## src/rtl/node_turn_executor_pkg.sv

```systemverilog
// node_turn_executor_pkg: shared state, turn and motor encodings plus default timing constants
package node_turn_executor_pkg;
  typedef enum logic [2:0] {IDLE, FOLLOW, NODE, SETTLE, CREEP, TURN, DONE, FAULT} state_t;
  typedef enum logic [1:0] {TURN_STRAIGHT, TURN_RIGHT, TURN_UTURN, TURN_LEFT} turn_t;
  typedef enum logic [1:0] {MOT_STOP = 2'b00, MOT_FWD = 2'b01, MOT_REV = 2'b10} mot_t;
  localparam int SETTLE_CYC_DEF       = 16;
  localparam int CREEP_CYC_DEF        = 312500;
  localparam int TURN_MIN_CYC_DEF     = 625000;
  localparam int UTURN_MIN_CYC_DEF    = 1562500;
  localparam int TURN_TIMEOUT_CYC_DEF = 4687500;
  localparam int CNT_W_DEF            = 23;
endpackage

```

## src/rtl/node_turn_executor_line_follow_steer.sv

```systemverilog
// line_follow_steer: sensor-to-wheel steering with a held last command for sensor dropouts
// ports: clk_3125KHz/rst_n clock and async reset; en lets the hold register track;
//        line_l/c/r sensors; cmd_l/cmd_r wheel commands (decoded, or held when no sensor sees the line)
module line_follow_steer
  import node_turn_executor_pkg::*;
(
  input  logic       clk_3125KHz,
  input  logic       rst_n,
  input  logic       en,
  input  logic       line_l,
  input  logic       line_c,
  input  logic       line_r,
  output logic [1:0] cmd_l,
  output logic [1:0] cmd_r
);
  logic [1:0] hold_l, hold_r, dec_l, dec_r;
  logic any;
  always_comb begin
    any   = line_l | line_c | line_r;
    dec_l = (line_l & ~line_r) ? MOT_STOP : MOT_FWD;
    dec_r = (line_r & ~line_l) ? MOT_STOP : MOT_FWD;
    cmd_l = any ? dec_l : hold_l;
    cmd_r = any ? dec_r : hold_r;
  end
  always_ff @(posedge clk_3125KHz or negedge rst_n)
    if (!rst_n) begin
      hold_l <= MOT_STOP;
      hold_r <= MOT_STOP;
    end else if (en && any) begin
      hold_l <= dec_l;
      hold_r <= dec_r;
    end
endmodule

```

## src/rtl/node_turn_executor.sv

```systemverilog
// node_turn_executor: line following, node arrival detection and turn execution on a differential drive
// ports: clk_3125KHz/rst_n clock and async active-low reset; run_en run/stop; node_flag node level;
//        line_l/c/r line sensors; turn_flag planner turn code; path_len nodes to traverse (0 = unbounded);
//        node_changed arrival pulse; mot_l/mot_r wheel commands; node_count accepted nodes;
//        path_done high in DONE; fault high in FAULT
module node_turn_executor
  import node_turn_executor_pkg::*;
#(
  parameter int SETTLE_CYC       = SETTLE_CYC_DEF,
  parameter int CREEP_CYC        = CREEP_CYC_DEF,
  parameter int TURN_MIN_CYC     = TURN_MIN_CYC_DEF,
  parameter int UTURN_MIN_CYC    = UTURN_MIN_CYC_DEF,
  parameter int TURN_TIMEOUT_CYC = TURN_TIMEOUT_CYC_DEF,
  parameter int CNT_W            = CNT_W_DEF
) (
  input  logic       clk_3125KHz,
  input  logic       rst_n,
  input  logic       run_en,
  input  logic       node_flag,
  input  logic       line_l,
  input  logic       line_c,
  input  logic       line_r,
  input  logic [1:0] turn_flag,
  input  logic [4:0] path_len,
  output logic       node_changed,
  output logic [1:0] mot_l,
  output logic [1:0] mot_r,
  output logic [4:0] node_count,
  output logic       path_done,
  output logic       fault
);
  state_t state, state_n;
  turn_t turn_r;
  logic [CNT_W-1:0] timer;
  logic [1:0] nf_sync, steer_l, steer_r, mot_l_n, mot_r_n;
  logic nf_prev, node_edge, settle_end, creep_end, turn_min_ok, turn_timeout;
  line_follow_steer u_steer (
    .clk_3125KHz(clk_3125KHz),
    .rst_n(rst_n),
    .en(state_n == FOLLOW),
    .line_l(line_l),
    .line_c(line_c),
    .line_r(line_r),
    .cmd_l(steer_l),
    .cmd_r(steer_r)
  );
  always_comb begin
    node_edge    = nf_sync[1] & ~nf_prev;
    settle_end   = timer == CNT_W'(SETTLE_CYC - 1);
    creep_end    = timer == CNT_W'(CREEP_CYC - 1);
    turn_min_ok  = timer >= (turn_r == TURN_UTURN ? CNT_W'(UTURN_MIN_CYC) : CNT_W'(TURN_MIN_CYC));
    turn_timeout = timer == CNT_W'(TURN_TIMEOUT_CYC - 1);
    state_n = state;
    if (!run_en) state_n = IDLE;
    else
      case (state)
        IDLE:    state_n = FOLLOW;
        FOLLOW:  state_n = node_edge ? NODE : FOLLOW;
        NODE:    state_n = SETTLE;
        SETTLE:  state_n = !settle_end ? SETTLE : (path_len != 5'd0 && node_count == path_len) ? DONE : CREEP;
        CREEP:   state_n = !creep_end ? CREEP : (turn_r == TURN_STRAIGHT) ? FOLLOW : TURN;
        TURN:    state_n = (turn_min_ok && line_c) ? FOLLOW : turn_timeout ? FAULT : TURN;
        default: state_n = state;
      endcase
    // motor commands are registered against the state being entered
    mot_l_n = state_n == FOLLOW ? steer_l : state_n == CREEP ? MOT_FWD :
              state_n == TURN ? (turn_r == TURN_RIGHT ? MOT_FWD : MOT_REV) : MOT_STOP;
    mot_r_n = state_n == FOLLOW ? steer_r : state_n == CREEP ? MOT_FWD :
              state_n == TURN ? (turn_r == TURN_RIGHT ? MOT_REV : MOT_FWD) : MOT_STOP;
  end
  always_ff @(posedge clk_3125KHz or negedge rst_n)
    if (!rst_n) begin
      state        <= IDLE;
      turn_r       <= TURN_STRAIGHT;
      timer        <= '0;
      nf_sync      <= '0;
      nf_prev      <= 1'b0;
      node_changed <= 1'b0;
      node_count   <= '0;
      mot_l        <= MOT_STOP;
      mot_r        <= MOT_STOP;
      path_done    <= 1'b0;
      fault        <= 1'b0;
    end else begin
      nf_sync      <= {nf_sync[0], node_flag};
      nf_prev      <= nf_sync[1];
      state        <= state_n;
      timer        <= state_n != state ? '0 : &timer ? timer : timer + 1'b1;
      node_changed <= state == FOLLOW && state_n == NODE;
      node_count   <= state == IDLE ? '0 :
                      (state == FOLLOW && state_n == NODE && !(&node_count)) ? node_count + 5'd1 : node_count;
      if (state == SETTLE && settle_end) turn_r <= turn_t'(turn_flag);
      mot_l        <= mot_l_n;
      mot_r        <= mot_r_n;
      path_done    <= state_n == DONE;
      fault        <= state_n == FAULT;
    end
endmodule

```

## config.mk

```make
export PLATFORM = ihp-sg13g2
export DESIGN_NAME = node_turn_executor
export DESIGN_NICKNAME = d
export VERILOG_FILES = /design/src/rtl/node_turn_executor_pkg.sv /design/src/rtl/node_turn_executor_line_follow_steer.sv /design/src/rtl/node_turn_executor.sv
export SDC_FILE = /design/constraint.sdc
export NUM_CORES = 1
export LEC_CHECK = 0
export BUFFER_PORTS_ARGS = -buffer_cell sg13g2_buf_2
export CORE_MARGIN = 20
export CORE_UTILIZATION = 60
export CTS_CLUSTER_SIZE = 5
export DETAILED_ROUTE_END_ITERATION = 16
export PLACE_DENSITY = 0.82
export SYNTH_ARGS = -nofsm -noshare
export SYNTH_HDL_FRONTEND = slang
export SYNTH_SLANG_ARGS = --single-unit
```

## constraint.sdc

```tcl
create_clock -name clk_3125KHz -period 2.3 [get_ports clk_3125KHz]
set_input_delay 0.345 -clock clk_3125KHz [delete_from_list [all_inputs] [get_ports clk_3125KHz]]
set_output_delay 0.345 -clock clk_3125KHz [all_outputs]
set_load 0.1 [all_outputs]
```

==> impl_metrics.json, run 1 <==
{
  "slew_violations": 0,
  "ys_warn_count": 1,
  "drv_fanout": 0,
  "cp_slowest_cell": "xor2_1",
  "final_cell_mix": "dfrbpq_1, buf_2, inv_1",
  "tapCellCount": 0,
  "place_hpwl_mm": 6.59,
  "finalWorstPathRequiredPeriod_ns": 1.96,
  "fin_ws_ns": 0.336,
  "ant_nets": 0,
  "grt_max_degree": 9,
  "die_x_um": 131,
  "design.die.area_mm2": 0.0171,
  "skew_ns": 0.00536,
  "rsz0062_at_grt": "no",
  "power_leakage_nw": 172,
  "track_usage_pct": 7.03,
  "path_cells": "nor4_2 > nand4_1 > or4_1 > o21ai_1 > a21oi_2 > xor2_1 > buf_1 > nor4_1",
  "max-vdd-ir-drop_v": 0.00248,
  "cp_top_family": "simple AND/OR/NAND/NOR gates",
  "gp_congestion": 0.512,
  "nNetsFinal": 359,
  "worstPathRequired_ns": 2.40,
  "cts_hold_buf": 0,
  "max_freq_ghz": 0.509,
  "pre_cts_slack_ns": 0.343,
  "grt_pass1_wl_mm": 13.7,
  "hold_viol_final": 0,
  "cpPeakStageDelay_ns": 0.31,
  "clk_pin_slew_ns": 0.05,
  "via_count": 2278,
  "final-setup-viol-count": 0,
  "num_rows": 23,
  "ys_ff_latch": 45,
  "drc": 0,
  "cp_max_fo": 8,
  "ys_types": 31,
  "grt_pass1_vias": 2261,
  "post-route-period-util_pct": 85.4,
  "synth.net_count": 307,
  "first_iter_violations": 128,
  "end_kind": "flop",
  "antenna_found_initial": 0,
  "run_status": "finished, final reports clean",
  "cts_root_buf": "buf_4",
  "tns_ns": 0,
  "cts-buffers-inserted": 9,
  "clkSinkCount": 45,
  "syn2layout_area_growth_pct": 9.63,
  "startpoint_type": "flop",
  "post-route-util_pct": 69.0,
  "seq_area_frac_synth_pct": 44.7,
  "ff2ff_path_depth": 8,
  "vias_per_cell": 6.58,
  "synth_area_mm2": 0.00494,
  "syn_avg_cell_area_um2": 16.8,
  "arrival_ns": 2.07,
  "syn_inst": 293,
  "worst-path-buf-inv": 1,
  "clock_path_buffers": 2,
  "min_delay_path_depth": 0,
  "io_pins": 26,
  "layout_commonest_cell": "dfrbpq_1",
  "ys.flop_type": "dfrbpq_1",
  "drive_gt1_share_pct": 17.6,
  "pwr_density_cell_mw_per_mm2": 284,
  "drt-total-wl_mm": 8.43,
  "slew_headroom_pct": 75.5,
  "initial_core_util_pct": 62.9,
  "port_buffers": 25,
  "post_cts_resized": 0,
  "dp_cells": 334,
  "clk_latency_ns": 0.23,
  "cts_setup_buffers": 0,
  "holdCritPathClass": "flop to flop",
  "overflow": 0,
  "die_height_um": 131,
  "worstSetupPathType": "flop to flop",
  "cap_violations": 0,
  "htreeDepth": 3,
  "drtPass1Iterations": 4,
  "final_cells": 346,
  "crit_cells": 8,
  "worstMarginPinSlew_ns": 0.615,
  "diodes": 0,
  "wl_per_cell_um": 24.4,
  "core-area_mm2": 0.00785,
  "cts_tree": "done"
}
final timing paths:
kind                                      startpoint               endpoint  slack, ns
worst max-delay path            timer[9]$_DFFE_PN0P_  timer[17]$_DFFE_PN0P_       0.34
worst min-delay path            nf_sync[0]$_DFF_PN0_   nf_sync[1]$_DFF_PN0_       0.19
worst max register to register  timer[9]$_DFFE_PN0P_  timer[17]$_DFFE_PN0P_       0.34
worst min register to register  nf_sync[0]$_DFF_PN0_   nf_sync[1]$_DFF_PN0_       0.19
max in group asynchronous                      rst_n   nf_sync[0]$_DFF_PN0_       1.41
min in group asynchronous                      rst_n     state[0]$_DFF_PN0_       0.35
layer usage:
metal	vias to the layer above	GRT usage, %	routed length [um]
Metal1	1202	-	-
Metal2	1016	18.4	4530
Metal3	58	10.7	3590
Metal4	2	0	301
Metal5	-	0	4
cell usage after synthesis (3+ instances only):
library cell / instances / area [um2]
or3_1: 3 / 38.1
nor4_2: 22 / 479
buf_1: 5 / 36.3
a21oi_1: 10 / 90.7
a21o_1: 3 / 38.1
nor3_1: 18 / 163
nor4_1: 11 / 120
nand2_1: 13 / 94.3
inv_1: 21 / 114
o21ai_1: 16 / 145
nand3_1: 10 / 90.7
and3_1: 6 / 76.2
mux2_1: 3 / 54.4
nand2b_1: 5 / 45.4
dfrbpq_1: 45 / 2200
and4_1: 4 / 58.1
a221oi_1: 5 / 72.6
nor2_1: 22 / 160
and2_1: 7 / 63.5
nand4_1: 15 / 163
or2_1: 7 / 63.5
nor2b_1: 8 / 72.6
xnor2_1: 20 / 290
sequential cells by signal, indices dropped and copies added, names as in the netlist:
signal and cells:
fault 1, timer 23, node_count 5, path_done 1
turn_r 2, u_steer.hold_r 1, nf_sync 2, nf_prev 1
node_changed 1, mot_l 2, state 3, mot_r 2
u_steer.hold_l 1
cell families (layout without fill, tap and decap cells):
group,Yosys count,count (layout),synth area share [%]
simple gates,155,155,35.3
xor+xnor,22,22,6.47
mux,3,3,1.10
buf+inv,32,85,4.96
compound gates,36,36,7.53
flops,45,45,44.7
power breakdown:
| part | total (mW) | internal, mW | switching [mW] |
|---|---|---|---|
| sequential | 1.10 | 1.08 | 0.0147 |
| combinational | 0.119 | 0.0437 | 0.0757 |
| clock | 0.318 | 0.148 | 0.170 |
| total | 1.54 | 1.27 | 0.261 |
metrics by stage:
stage               power, mW  cell area [um2]  hold slack [ns]
floorplan                1.19             4940            0.184
global placement         1.23             5270            0.185
detailed placement       1.23             5270            0.185
CTS                      1.54             5410            0.186
global route             1.58             5410            0.160
finish                   1.54             5410            0.194
cell type report:
| class | count | area [um2] |
|---|---|---|
| Clock inverter | 3 | 16.3 |
| Inverter | 21 | 114 |
| Fill cell | 395 | 2430 |
| Clock buffer | 9 | 131 |
| Sequential cell | 45 | 2200 |
| Timing Repair Buffer | 52 | 459 |
| Multi-Input combinational cell | 216 | 2490 |
No activity file was read; power rests on OpenSTA's default activity.
==> inputs of run 2 (changes only) <==
--- a/config.mk
+++ b/config.mk
@@ -5,12 +5,13 @@
 export SDC_FILE = /design/constraint.sdc
 export NUM_CORES = 1
 export LEC_CHECK = 0
+export ABC_AREA = 1
 export BUFFER_PORTS_ARGS = -buffer_cell sg13g2_buf_2
 export CORE_MARGIN = 20
-export CORE_UTILIZATION = 60
+export CORE_UTILIZATION = 59
 export CTS_CLUSTER_SIZE = 5
 export DETAILED_ROUTE_END_ITERATION = 16
-export PLACE_DENSITY = 0.82
+export PLACE_DENSITY = 0.81
 export SYNTH_ARGS = -nofsm -noshare
 export SYNTH_HDL_FRONTEND = slang
 export SYNTH_SLANG_ARGS = --single-unit
==> impl_metrics.json, run 2 <==
{
  "run_status": "finished, final reports clean",
  "gp_congestion": 0.515,
  "vias_per_cell": 5.97,
  "cts-buffers-inserted": 9,
  "yosys-top-cells-count": "nand2_1, dfrbpq_1, inv_1, nor2_1, nand3_1",
  "wl_per_cell_um": 20.7,
  "syn_inst": 317,
  "overflow": 0,
  "post-route-period-util_pct": 84.4,
  "drc": 0,
  "pwr-share-seq_pct": 72.1,
  "drt-total-wl_mm": 7.46,
  "rsz0062_at_grt": "no",
  "via_count": 2149,
  "die_x_um": 129,
  "max_freq_ghz": 0.515,
  "cpPeakStageDelay_ns": 0.25,
  "io_pins": 26,
  "power_frac_comb_pct": 7.3,
  "finalWorstPathRequiredPeriod_ns": 1.94,
  "drv_fanout": 0,
  "seq_area_frac_synth_pct": 46.9,
  "die_height_um": 129,
  "clk_pin_slew_ns": 0.05,
  "grt_pass1_wl_mm": 12.5,
  "cap_violations": 0,
  "design.die.area_mm2": 0.0167,
  "startpoint_type": "flop",
  "final-setup-viol-count": 0,
  "holdCritPathClass": "input pin to flop",
  "power_leakage_nw": 165,
  "internal_power_mw": 1.27,
  "worst-path-buf-inv": 0,
  "htreeDepth": 3,
  "end_kind": "flop",
  "yosysMostFrequentCell": "nand2_1",
  "ant_nets": 0,
  "grt_max_degree": 9,
  "netlist_top_cells_area": "dfrbpq_1, nand2_1, nand3_1",
  "cts_hold_buf": 0,
  "skew_ns": 0.00623,
  "grt_pass1_vias": 2232,
  "final_cell_mix": "nand2_1, dfrbpq_1, inv_1",
  "clock_path_buffers": 2,
  "initial_core_util_pct": 63.7,
  "layout_commonest_cell": "nand2_1",
  "ys_ff_latch": 45,
  "clkSinkCount": 45,
  "slew_violations": 0,
  "drtPass1Iterations": 4,
  "cp_slowest_cell": "dfrbpq_1",
  "num_rows": 22,
  "ys.flop_type": "dfrbpq_1",
  "cp_top_family": "simple AND/OR/NAND/NOR gates",
  "pre_cts_slack_ns": 0.389,
  "worstMarginPinSlew_ns": 0.332,
  "first_iter_violations": 156,
  "clk_latency_ns": 0.23,
  "place_hpwl_mm": 5.92,
  "yosysTopAreaCellShare_pct": 46.9,
  "top_register": "timer",
  "slew_headroom_pct": 86.8,
  "antenna_found_initial": 0,
  "track_usage_pct": 6.67,
  "hold_viol_final": 0,
  "ys_warn_count": 1,
  "max-vdd-ir-drop_v": 0.00447,
  "tns_ns": 0,
  "port_buffers": 25,
  "pwr_density_cell_mw_per_mm2": 298,
  "ys_types": 30,
  "syn_avg_cell_area_um2": 14.8,
  "cts_setup_buffers": 0,
  "cts_tree": "done",
  "yosysTopAreaCell": "dfrbpq_1",
  "drive_gt1_share_pct": 21.4,
  "clkPwrFrac_pct": 20.6,
  "top_regs": "timer x23, node_count x5, state x3",
  "tapCellCount": 0,
  "p_sw_share_pct": 16.3,
  "cts_root_buf": "buf_4",
  "nNetsFinal": 373,
  "worstSetupPathType": "flop to flop",
  "cp_max_fo": 8,
  "worstPathRequired_ns": 2.41,
  "synth.net_count": 331,
  "post_cts_resized": 0,
  "arrival_ns": 2.05,
  "path_cells": "nand3_1 > nor2b_2 > nand2_2 > nor4_1 > and2_1 > nand3_1 > nand4_1 > nor2_1 > and2_2 > nand2_1 > a21oi_1 > nor2b_2",
  "p_sw_mw": 0.248,
  "largest_reg_flops": 23,
  "synth_area_mm2": 0.00470,
  "core-area_mm2": 0.00738,
  "fin_ws_ns": 0.360,
  "syn2layout_area_growth_pct": 8.10,
  "diodes": 0
}
-- run 2: cell count changes after synthesis, moves of 9 or more --
cell     change
nand2_1     +43
nor3_1      -10
nand3_1     +17
inv_1       +16
nor4_1       -9
o21ai_1      -9
nor2_1      +10
nor2b_2      +9
nor2_2      +17
nor4_2      -20
-- run 2: area by class of cell --
cell class	instances	area (um2)
Timing Repair Buffer	34	296
Sequential cell	45	2200
Fill cell	371	2300
Multi-Input combinational cell	231	2230
Clock buffer	9	131
Clock inverter	3	16.3
Inverter	38	212
-- run 2: path summary, 6_finish.rpt --
path	cells after the start	slack, ns	start	end
worst min register to register	0	0.21	nf_sync[1]$_DFF_PN0_	nf_prev$_DFF_PN0_
max in group asynchronous	4	1.35	rst_n	timer[10]$_DFFE_PN0P_
min in group asynchronous	1	0.33	rst_n	u_steer.hold_l[0]$_DFFE_PN0P_
worst min-delay path	1	0.20	node_flag	nf_sync[0]$_DFF_PN0_
worst max register to register	12	0.36	timer[9]$_DFFE_PN0P_	timer[14]$_DFFE_PN0P_
worst max-delay path	12	0.36	timer[9]$_DFFE_PN0P_	timer[14]$_DFFE_PN0P_
-- run 2: layer usage --
layer   wire (um)  track usage (%)
Metal4        170           0.0285
Metal5          0                0
Metal3       3590             11.3
Metal2       3690             15.9
-- run 2: metrics by stage --
step | cell area [um2] | hold WS (ns) | power, mW | utilization (%) | instances
after floorplan | 4700 | 0.184 | 1.19 | - | 317
after global placement | 4940 | 0.186 | 1.21 | 66.9 | 348
after detailed placement | 4940 | 0.200 | 1.22 | 66.9 | 348
after CTS | 5090 | 0.193 | 1.53 | 68.9 | 360
after global routing | 5090 | 0.182 | 1.56 | 68.9 | 360
final | 5090 | 0.201 | 1.52 | 68.9 | 360
-- run 2: cells by family after synthesis --
family                 share of synthesized area (%)
AND/OR/NAND/NOR                                 36.3
flip-flops                                      46.9
buffers and inverters                           5.82
AO/OA/AOI/OAI                                   4.74
XOR/XNOR                                        5.55
multiplexers                                   0.771
-- run 2: power by group through the flow --
| stage | clock [mW] | sequential [mW] | combinational (mW) |
|---|---|---|---|
| finish | 0.313 | 1.09 | 0.111 |
| global route | 0.348 | 1.09 | 0.123 |
| CTS | 0.322 | 1.09 | 0.112 |
| detailed placement | 0 | 1.11 | 0.111 |
| global placement | 0 | 1.11 | 0.109 |
| floorplan | 0 | 1.12 | 0.0706 |
==> inputs of run 3 (changes only) <==
--- a/config.mk
+++ b/config.mk
@@ -5,13 +5,13 @@
 export SDC_FILE = /design/constraint.sdc
 export NUM_CORES = 1
 export LEC_CHECK = 0
-export ABC_AREA = 1
+export ABC_AREA = 0
 export BUFFER_PORTS_ARGS = -buffer_cell sg13g2_buf_2
 export CORE_MARGIN = 20
-export CORE_UTILIZATION = 59
+export CORE_UTILIZATION = 54
 export CTS_CLUSTER_SIZE = 5
 export DETAILED_ROUTE_END_ITERATION = 16
-export PLACE_DENSITY = 0.81
+export PLACE_DENSITY = 0.78
 export SYNTH_ARGS = -nofsm -noshare
 export SYNTH_HDL_FRONTEND = slang
 export SYNTH_SLANG_ARGS = --single-unit
==> constraint.sdc (replaced) <==
create_clock -name clk_3125KHz -period 1.63 [get_ports clk_3125KHz]
set_input_delay 0.2445 -clock clk_3125KHz [delete_from_list [all_inputs] [get_ports clk_3125KHz]]
set_output_delay 0.2445 -clock clk_3125KHz [all_outputs]
set_load 0.1 [all_outputs]
==> impl_metrics.json, run 3 (synthesized netlist as in run 1, its figures left out) <==
{
  "post-route-period-util_pct": 101,
  "gp_congestion": 0.455,
  "p_total_mw": 2.24,
  "p_sw_mw": 0.388,
  "pre_cts_slack_ns": -0.0543,
  "worst-path-buf-inv": 3,
  "syn2layout_area_growth_pct": 22.7,
  "first_iter_violations": 185,
  "fin_ws_ns": -0.0226,
  "cts_root_buf": "buf_4",
  "tapCellCount": 0,
  "cpPeakStageDelay_ns": 0.20,
  "finalWorstPathRequiredPeriod_ns": 1.65,
  "cts_tree": "done",
  "largest_reg_flops": 23,
  "power_frac_comb_pct": 9.3,
  "drt-total-wl_mm": 9.89,
  "num_rows": 24,
  "antenna_found_initial": 0,
  "max-vdd-ir-drop_v": 0.00263,
  "design.die.area_mm2": 0.0184,
  "run_status": "finished with violations",
  "drt-metal2-wl_mm": 5.40,
  "worstSetupPathType": "flop to flop",
  "fillers": 394,
  "clkSinkCount": 45,
  "initial_core_util_pct": 57.3,
  "track_usage_pct": 7.48,
  "top_regs": "timer x23, node_count x5, state x3",
  "grt_pass1_vias": 2459,
  "hold_viol_final": 0,
  "ff2ff_path_depth": 10,
  "slew_headroom_pct": 85.4,
  "internal_power_mw": 1.85,
  "drtPass1Iterations": 4,
  "port_buffers": 25,
  "place_hpwl_mm": 7.48,
  "skew_ns": 0.00473,
  "startpoint_type": "flop",
  "cp_max_fo": 6,
  "dr_wl_metal3_mm": 3.90,
  "die_height_um": 136,
  "worstMarginPinSlew_ns": 0.366,
  "diodes": 0,
  "io_pins": 26,
  "cp_common_cell": "buf_1",
  "via_count": 2605,
  "rsz0062_at_grt": "yes",
  "die_x_um": 136,
  "worstPathRequired_ns": 1.71,
  "drive_gt1_share_pct": 22.3,
  "top_register": "timer",
  "clk_latency_ns": 0.23,
  "cp_slowest_cell": "dfrbpq_1",
  "timing.hold.ws_ns": 0.100,
  "reg2reg_from": "timer[16]$_DFFE_PN0P_",
  "min_to": "nf_sync[0]$_DFF_PN0_",
  "clkPwrFrac_pct": 21.7,
  "arrival_ns": 1.74,
  "reg2reg_slack_ns": -0.02,
  "drc": 0,
  "violations": "negative setup slack",
  "end_kind": "flop",
  "cp_top_family": "simple AND/OR/NAND/NOR gates",
  "grt_pass1_wl_mm": 15.3,
  "grt_max_degree": 9,
  "slew_violations": 0,
  "htreeDepth": 3,
  "drv_fanout": 0,
  "clock_path_buffers": 2,
  "core-area_mm2": 0.00862,
  "nNetsFinal": 421,
  "pwr_density_cell_mw_per_mm2": 369,
  "final-setup-viol-count": 5,
  "final_area_mm2": 0.00606,
  "ant_nets": 0,
  "clk_pin_slew_ns": 0.05,
  "power_leakage_nw": 196,
  "metal4WireLength_um": 547,
  "cts-buffers-inserted": 9,
  "final_cell_mix": "buf_1, dfrbpq_1, buf_2",
  "path_cells": "buf_1 > nand3_1 > nor2_1 > and4_1 > o21ai_1 > a21oi_2 > xor2_1 > buf_8 > buf_1 > nor4_2",
  "cap_violations": 0,
  "p_sw_share_pct": 17.3,
  "layout_commonest_cell": "buf_1",
  "holdCritPathClass": "input pin to flop",
  "max_freq_ghz": 0.605,
  "vias_per_cell": 6.32,
  "worstReg2RegEnd": "timer[8]$_DFFE_PN0P_",
  "placed_cell_area_mm2": 0.00564,
  "min_delay_path_depth": 1,
  "hp-start": "node_flag",
  "wl_per_cell_um": 24.0,
  "pwr-share-seq_pct": 69.0,
  "overflow": 0
}
[run 3: cell count changes in the layout (fill, tap and decap cells not counted), sizes merged, moves of 9 or more]
| cell | change |
|---|---|
| o21ai | +9 |
| nand2 | -50 |
| nor2 | -27 |
| nor4 | +29 |
| nand3 | -17 |
| buf | +84 |
| inv | -17 |
[run 3: how the worst max path moves through the flow]
stage	startpoint	endpoint	slack (ns)	depth (start not counted)
floorplan	node_count[1]$_DFFE_PN0P_	timer[0]$_DFFE_PN0P_	0.005	9
global placement	timer[7]$_DFFE_PN0P_	timer[5]$_DFFE_PN0P_	0.01	9
detailed placement	timer[7]$_DFFE_PN0P_	timer[5]$_DFFE_PN0P_	-0.05	9
CTS	timer[17]$_DFFE_PN0P_	u_steer.hold_l[0]$_DFFE_PN0P_	0.001	9
global route	timer[9]$_DFFE_PN0P_	timer[8]$_DFFE_PN0P_	-0.11	9
finish	timer[16]$_DFFE_PN0P_	timer[8]$_DFFE_PN0P_	-0.02	10
[run 3: layer usage]
| layer | global-route usage, % | share of wire (%) |
|---|---|---|
| Metal2 | 20.7 | 55 |
| Metal3 | 10.5 | 39 |
| Metal4 | 0 | 5.5 |
| Metal5 | 0 | 0.42 |
[run 3: layout make-up]
type	instances	area, um2	share of cell area [%]
Sequential cell	45	2220	36.6
Clock inverter	3	16.3	0.269
Clock buffer	13	160	2.63
Inverter	21	114	1.89
Timing Repair Buffer	114	1010	16.6
Multi-Input combinational cell	216	2540	41.9
[run 3: what timing repair did]
| action | in CTS | in global routing |
|---|---|---|
| endpoints found under the hold margin | 0 | 0 |
| endpoints found under the setup margin | 21 | 33 |
| hold buffers | 0 | 0 |
| cloned | 0 | 0 |
| pin swaps | 11 | 26 |
| gates resized for setup | 4 | 14 |
| setup buffers | 8 | 13 |
[run 3: power by group through the flow]
| stage | clock network (mW) | registers, mW | logic, mW |
|---|---|---|---|
| after floorplan | 0 | 1.58 | 0.0923 |
| after global placement | 0 | 1.56 | 0.185 |
| after detailed placement | 0 | 1.56 | 0.191 |
| after CTS | 0.506 | 1.54 | 0.205 |
| after global routing | 0.550 | 1.54 | 0.224 |
| final | 0.486 | 1.54 | 0.209 |
[run 3: worst register-to-register path, stage delays in order, from the launching register on]
cell	delay [ns]
dfrbpq_1	0.20
buf_1	0.15
nand3_1	0.17
nor2_1	0.10
and4_1	0.17
o21ai_1	0.10
a21oi_2	0.11
xor2_1	0.16
buf_8	0.13
buf_1	0.07
nor4_2	0.14
[run 3: metrics by stage]
stage | cells | util [%] | setup TNS, ns
CTS | 400 | 68.7 | 0
finish | 412 | 70.3 | -0.0500
floorplan | 293 | - | 0
detailed placement | 376 | 65.4 | -0.376
global route | 412 | 70.3 | -1.82
global placement | 376 | 65.4 | 0
